$ cat src/rtl/core_pkg.sv
// rtl/core_pkg.sv - shared constants and types for the fetch stage
// Purpose : data width, the NOP encoding driven to decode when idle, and the
//           fetch state encoding.
// Ports   : none (package)
package core_pkg;

   localparam int          XLEN      = 32;
   localparam logic [31:0] NOP_INSTR = 32'h0000_0013;

   typedef enum logic [1:0] {
      IDLE  = 2'd0,
      REQ   = 2'd1,
      DRAIN = 2'd2
   } fetch_state_t;

endpackage

$ cat src/rtl/pc_target.sv
// rtl/pc_target.sv - redirect target adder with JALR masking and alignment check
// Purpose : computes the redirect target of the EX instruction.
// Ports   : i_jalr_en  - select rs1-based (JALR) target
//           i_ex_pc    - PC of the EX instruction
//           i_imm      - sign-extended immediate
//           i_rs1_d    - JALR base register value
//           o_target   - redirect target (modulo 2^32)
//           o_misalign - target is not 4-byte aligned
module pc_target
   import core_pkg::*;
(
   input  logic            i_jalr_en,
   input  logic [XLEN-1:0] i_ex_pc,
   input  logic [XLEN-1:0] i_imm,
   input  logic [XLEN-1:0] i_rs1_d,
   output logic [XLEN-1:0] o_target,
   output logic            o_misalign
);

   logic [XLEN-1:0] w_sum;

   always_comb begin
      w_sum = i_jalr_en ? (i_rs1_d + i_imm) : (i_ex_pc + i_imm);
      // JALR clears bit 0, so only bit 1 can leave the target misaligned
      o_target   = i_jalr_en ? (w_sum & ~32'h1) : w_sum;
      o_misalign = o_target[1];
   end

endmodule

$ cat src/rtl/pc_fetch.sv
// rtl/pc_fetch.sv - program counter and instruction fetch stage
// Purpose : holds the PC, requests instructions from imem, buffers one
//           fetched instruction for decode and applies EX-stage redirects.
// Ports   : i_clk, i_rst                  - clock, synchronous active-high reset
//           i_ex_valid, i_branch_en, i_b,
//           i_jal_en, i_jalr_en            - EX redirect qualifiers
//           i_ex_pc, i_imm, i_rs1_d        - EX target operands
//           o_imem_req, o_imem_addr,
//           i_imem_ack, i_imem_rdata       - instruction memory port
//           o_if_valid, i_if_ready,
//           o_if_instr, o_if_pc            - 1-entry buffer towards decode
//           o_flush, o_misalign            - single-cycle status pulses
module pc_fetch
   import core_pkg::*;
#(
   parameter logic [31:0] RESET_PC = 32'h0000_0000
)
(
   input  logic        i_clk,
   input  logic        i_rst,
   input  logic        i_ex_valid,
   input  logic        i_branch_en,
   input  logic        i_b,
   input  logic        i_jal_en,
   input  logic        i_jalr_en,
   input  logic [31:0] i_ex_pc,
   input  logic [31:0] i_imm,
   input  logic [31:0] i_rs1_d,
   output logic        o_imem_req,
   output logic [31:0] o_imem_addr,
   input  logic        i_imem_ack,
   input  logic [31:0] i_imem_rdata,
   output logic        o_if_valid,
   input  logic        i_if_ready,
   output logic [31:0] o_if_instr,
   output logic [31:0] o_if_pc,
   output logic        o_flush,
   output logic        o_misalign
);

   fetch_state_t r_state;
   logic [31:0]  r_pc;
   logic [31:0]  r_drain_addr;
   logic [31:0]  r_if_instr;
   logic [31:0]  r_if_pc;
   logic         r_if_valid;
   logic         r_flush;
   logic         r_misalign;

   logic [31:0]  w_target;
   logic         w_tgt_misalign;
   logic         w_redirect;
   logic         w_take;
   logic         w_req;
   logic         w_hs;

   pc_target u_pc_target (
      .i_jalr_en  (i_jalr_en),
      .i_ex_pc    (i_ex_pc),
      .i_imm      (i_imm),
      .i_rs1_d    (i_rs1_d),
      .o_target   (w_target),
      .o_misalign (w_tgt_misalign)
   );

   always_comb begin
      w_redirect = i_ex_valid & (i_jal_en | i_jalr_en | (i_branch_en & i_b));
      // A misaligned target only raises the status pulse; the PC is kept
      w_take     = w_redirect & ~w_tgt_misalign;
      w_hs       = r_if_valid & i_if_ready;
      // Once raised the request cannot drop before ack: raising it needs the
      // buffer empty or draining, and the buffer then stays empty until ack.
      w_req      = (r_state == REQ) ? (~r_if_valid | i_if_ready) : (r_state == DRAIN);
   end

   always_ff @(posedge i_clk) begin
      if (i_rst) begin
         r_state      <= IDLE;
         r_pc         <= RESET_PC;
         r_drain_addr <= RESET_PC;
         r_if_instr   <= NOP_INSTR;
         r_if_pc      <= RESET_PC;
         r_if_valid   <= 1'b0;
         r_flush      <= 1'b0;
         r_misalign   <= 1'b0;
      end else begin
         r_flush    <= w_take;
         r_misalign <= w_redirect & w_tgt_misalign;

         if (w_hs) begin
            r_if_valid <= 1'b0;
         end
         if (w_take) begin
            r_pc       <= w_target;
            r_if_valid <= 1'b0;
         end

         case (r_state)
            IDLE: r_state <= REQ;
            REQ: begin
               if (w_take) begin
                  // Outstanding fetch must complete at its old address first
                  if (w_req & ~i_imem_ack) begin
                     r_state      <= DRAIN;
                     r_drain_addr <= r_pc;
                  end
               end else if (w_req & i_imem_ack) begin
                  r_if_instr <= i_imem_rdata;
                  r_if_pc    <= r_pc;
                  r_if_valid <= 1'b1;
                  r_pc       <= r_pc + 32'd4;
               end
            end
            DRAIN: begin
               if (i_imem_ack) begin
                  r_state <= REQ;
               end
            end
            default: r_state <= IDLE;
         endcase
      end
   end

   assign o_imem_req  = w_req;
   assign o_imem_addr = (r_state == DRAIN) ? r_drain_addr : r_pc;
   assign o_if_valid  = r_if_valid;
   assign o_if_instr  = r_if_valid ? r_if_instr : NOP_INSTR;
   assign o_if_pc     = r_if_pc;
   assign o_flush     = r_flush;
   assign o_misalign  = r_misalign;

endmodule

$ cat config.mk
export PLATFORM = ihp-sg13g2
export DESIGN_NAME = pc_fetch
export DESIGN_NICKNAME = d
export VERILOG_FILES = /design/src/rtl/core_pkg.sv /design/src/rtl/pc_target.sv /design/src/rtl/pc_fetch.sv
export SDC_FILE = /design/constraint.sdc
export NUM_CORES = 1
export LEC_CHECK = 0
export ABC_AREA = 1
export BUFFER_PORTS_ARGS = -buffer_cell sg13g2_buf_4
export CORE_MARGIN = 25
export CORE_UTILIZATION = 35
export DETAILED_ROUTE_END_ITERATION = 6
export SETUP_SLACK_MARGIN = 0.5
export SLEW_MARGIN = 15
export SYNTH_ARGS = -nofsm -noshare
export SYNTH_HDL_FRONTEND = slang
export SYNTH_SLANG_ARGS = --single-unit
$ cat constraint.sdc
create_clock -name i_clk -period 7.48 [get_ports i_clk]
set_input_delay 0.374 -clock i_clk [delete_from_list [all_inputs] [get_ports i_clk]]
set_output_delay 0.374 -clock i_clk [all_outputs]
set_load 0.02 [all_outputs]
# Word-level counts from Yosys, hierarchy flattened
# Cells that the tools add are included.
[classes]
add_sub_neg = 3
mul = 0
div_mod_pow = 0
order_cmp = 0
eq_ne = 5
n_shift = 0
n_mux = 18
n_bitwise = 14
n_reduce_logical = 4
[op_table]
columns = ["operator", "count"]
rows = [
  ["$mux W32", 7],
  ["$add A32 B32 Y32", 2],
  ["$add A32 B3 Y32 const B", 1],
  ["$reduce_and A3 Y1", 3],
  ["$and A1 B1 Y1", 7],
  ["$mux W1", 7],
  ["$mux W2", 3],
  ["$pmux W2 S3", 1],
  ["$ne A2 B2 Y1 const B", 2],
  ["$not A1 Y1", 4],
  ["$or A1 B1 Y1", 3],
  ["$eq A2 B1 Y1 const B", 1],
  ["$eq A2 B2 Y1 const B", 1],
  ["$logic_not A2 Y1", 1],
  ["$ne A2 B1 Y1 const B", 1],
]
[totals]
reg_bits = 133
latch_bits = 0
ram_bits = 0
mem_bits_ro = 0
n_memories = 0

# Logic depth before layout (Yosys ltp)
[depth]
ltp_word = 8
depth_mapped = 40
depth_no_buf = 39

# Modules after synthesis
# From an unflattened synthesis, not the netlist that was laid out.
[hier_totals]
cells_unflattened = 1136
hier_area_um2 = 15037.7
[modules_own_cells]
columns = ["mod", "n_inst", "cells_per_inst", "area_per_inst_um2"]
rows = [
  ["pc_fetch", 1, 848, 12120.2],
  ["pc_target", 1, 288, 2917.5],
]

# Worst setup path after synthesis
# No wires, ideal clock.
[synth_path]
path_type = "input to register"
from = "input i_jalr_en"
to = "register r_pc[31]"
arrival_time_ns = 3.075
path_slack_ns = 4.283
stages = 38
path_buffers = 1
cell_sequence = "buf_16 o21ai_1 or2_2 nor2b_2 nand2_2 nand2_2 nand2_2 nand2_2 nand3_1 nand2_2 nand3_1 nand2_2 nand3_1 nand2_2 nand3_1 nand2_2 nand3_1 nand2_2 (+2 left out) nand3_1 nand2_2 nand3_1 nand2_2 nand3_1 nand2_2 nand3_1 nand2_2 nand2_2 nand2_2 nand3_1 nand2_2 nand3_1 nand2_2 nand2_1 nand2_2 nand2_2 a21oi_2"
[synth_rtl]
columns = ["item", "line", "text"]
rows = [
  ["start: declaration", "pc_fetch.sv:25", "input logic i_jalr_en,"],
  ["end signal: assignment", "pc_fetch.sv:94", "r_pc <= w_target;"],
  ["end signal: assignment", "pc_fetch.sv:111", "r_pc <= r_pc + 32'd4;"],
  ["end: declaration", "pc_fetch.sv:42", "logic [31:0] r_pc;"],
]

==> results.yml <==
sta:
  rsz0062_at_grt: "false"
  fin_crit_ps: 3460
  min_period_over_period_pct: 46.2
  drv_fanout: 1
  finalSetupTns_ps: 0
  slew_viol_final: 0
  tightest_slew_ps: 511
  skew_ps: 7.38
  relSlewSlack_pct: 79.6
  fmax_mhz: 289
  hold_viol_final: 0
  final-setup-viol-count: 0
layout:
  register_area_um2: 6520
  layout-drive-gt1-share_pct: 21.2
  fin_area_um2: 20500
  n_antenna_cell: 0
  final_cell_mix: "buf_4 (236), inv_1 (174), nand2_1 (157)"
  fill_cells: 2406
  final_common_cell: "buf_4"
  syn_to_final_growth_pct: 40.9
  layout.nets: 1632
  multi_input_area_um2: 6560
floorplanning:
  coreArea_um2: 40700
  die_h_um: 254
  dieArea_um2: 64300
  die_x_um: 254
  boundaryPins: 237
  fp-row-count: 53
  nWellTaps: 0
  initial_core_util_pct: 35.7
synth:
  yosys_warnings: 1
  synth_area_um2: 14500
  synth_seq_cells: 133
  synth_ff_type: "dfrbpq_1"
  synth.distinct_cells: 31
  postSynthAreaPerCell_um2: 13.6
  syn_inst: 1067
  ys_seq_area_share_pct: 44.9
drt:
  wl_metal2_mm: 18.0
  postRouteAntennaNets: 0
  route.detailed.wl_per_inst_um: 23.9
  top_layer: "Metal4"
  first_iter_violations: 282
  drc_errors: 0
  drt_wl_total_mm: 35.8
  route.metal3.wl_mm: 17.5
  vias: 7660
  wl_metal4_um: 297
  dr.pass1.iters: 4
  vias_per_cell: 5.11
setup_path:
  reg2reg_slack_ps: 4570
  rr_startpoint: "o_if_valid"
  required_ps: 7720
  startpoint: "i_jalr_en"
  crit_type: "in -> reg"
  crit_top_cell: "nand2_2"
  cp.arrival_ps: 3700
  cpPeakStageDelay_ps: 190
  reg2regPathDepth: 26
  r2r_end: "r_pc[30]"
  crit_path_start_kind: "primary input"
  cp_slowest_cell: "buf_1"
  path_max_fanout: 8
  crit_path_end_kind: "flop"
cts:
  cts-root-buf: "buf_8"
  clk_pin_slew_ps: 30
  cts_max_level: 5
  cts_tree: "built"
  clk_latency_ps: 370
  ctsLongestPathBuffers: 3
  cts_buffers: 49
  postCtsSetupRepairBufs: 0
  hold_buffers: 0
  ctsResizeCount: 0
  clkSinkCount: 133
power_and_ir_drop:
  ir_drop_v: 0.00228
  p_per_area_nw_per_um2: 109
  total_leakage_power_nw: 1400
hold_path:
  min_path_type: "in -> reg"
  min_from: "i_rst"
  hold-path-endpoint: "r_pc[14]"
  hold_depth: 2
status:
  status: "finished, violations left"
  failed_checks: "max-fanout violations"
placed_design:
  place_area_um2: 18900
  portBuffers: 236
  finalWeightedCongestion: 0.579
  dpl.hpwl_mm: 30.2
global_routing:
  overflow: 0
  grt.total_usage_pct: 7.37
  first_global_vias: 8265
  antenna_found_initial: 0
  grt_max_degree: 17
  grt_pass1_wl_mm: 54.5
job:
  drv_cap: 0
-- power breakdown --
group          internal [mW]  switching (mW)
combinational          0.130           0.152
clock                  0.635           0.260
sequential              1.03          0.0209
-- stage by stage --
step	setup WS, ps	util [%]	instances	hold slack, ps	power (mW)
4_1_cts	4030	50.3	1498	143	2.24
3_5_place_dp	3640	46.5	1444	278	1.34
5_1_grt	3610	50.3	1498	135	2.31
2_1_floorplan	4280	-	1199	266	1.21
6_report	4020	50.3	1498	158	2.23
3_3_place_gp	3720	46.5	1444	275	1.34
-- routing by layer --
| metal | vias to the layer above | global-route usage [%] |
|---|---|---|
| Metal5 | - | 0 |
| Metal4 | 0 | 0 |
| Metal3 | 45 | 13.1 |
| Metal2 | 3321 | 16.7 |
| Metal1 | 4294 | - |
-- cells by family (layout without fill, tap and decap cells) --
family                    Yosys count  after routing  share of synthesized area [%]
buffers and inverters             233            532                           9.89
and+or+nand+nor                   341            341                           19.9
AOI/OAI and AO/OA                 306            306                           19.3
other                               1            133                         0.0500
muxes                              28             28                           3.50
DFF                               133            133                           44.9
xor gates and xnor gates           25             25                           2.50
-- state kept, by name, summed over array words and instances, names as in the netlist --
register,flops
o_flush,1
o_if_pc,32
o_if_valid,1
o_misalign,1
r_drain_addr,32
r_if_instr,32
r_pc,32
r_state,2
-- cells in the mapped netlist, types with 7 or more instances --
cell      number  area [µm²]
nand3_1       50         454
nand2_1      157        1140
or2_1         16         145
nand3b_1      15         191
xnor2_1       18         261
nor2_1        33         240
buf_1         61         443
and2_1        11        99.8
nand2_2       25         272
inv_1        169         920
mux2_1        28         508
xor2_1         7         102
o21ai_1      148        1340
nor3_1         9        81.6
a21oi_1      149        1350
dfrbpq_1     133        6520
nand2b_1      12         109
-- worst max-delay path: cells and delay by family --
kind                   cells  cell delay [ps]
buffers and inverters      2              290
AOI/OAI and AO/OA          2              110
and+or+nand+nor           36             2880
-- layout make-up --
cell class              instances  area share (%)
clock inverters                 5           0.133
tie cells                     133            4.72
flip-flops and latches        133            31.9
multi-input cells             700            32.1
repair buffers                308            19.3
inverters                     170            4.59
clock buffers                  49            7.35
-- worst max path at each step --
stage | to | slack (ps) | depth (start not counted)
floorplan | r_pc[31] | 4280 | 38
global placement | r_pc[31] | 3720 | 40
detailed placement | r_pc[31] | 3640 | 40
CTS | r_pc[31] | 4030 | 40
global route | r_pc[30] | 3610 | 40
finish | r_pc[31] | 4020 | 40
(Power assumes the default switching activity.)
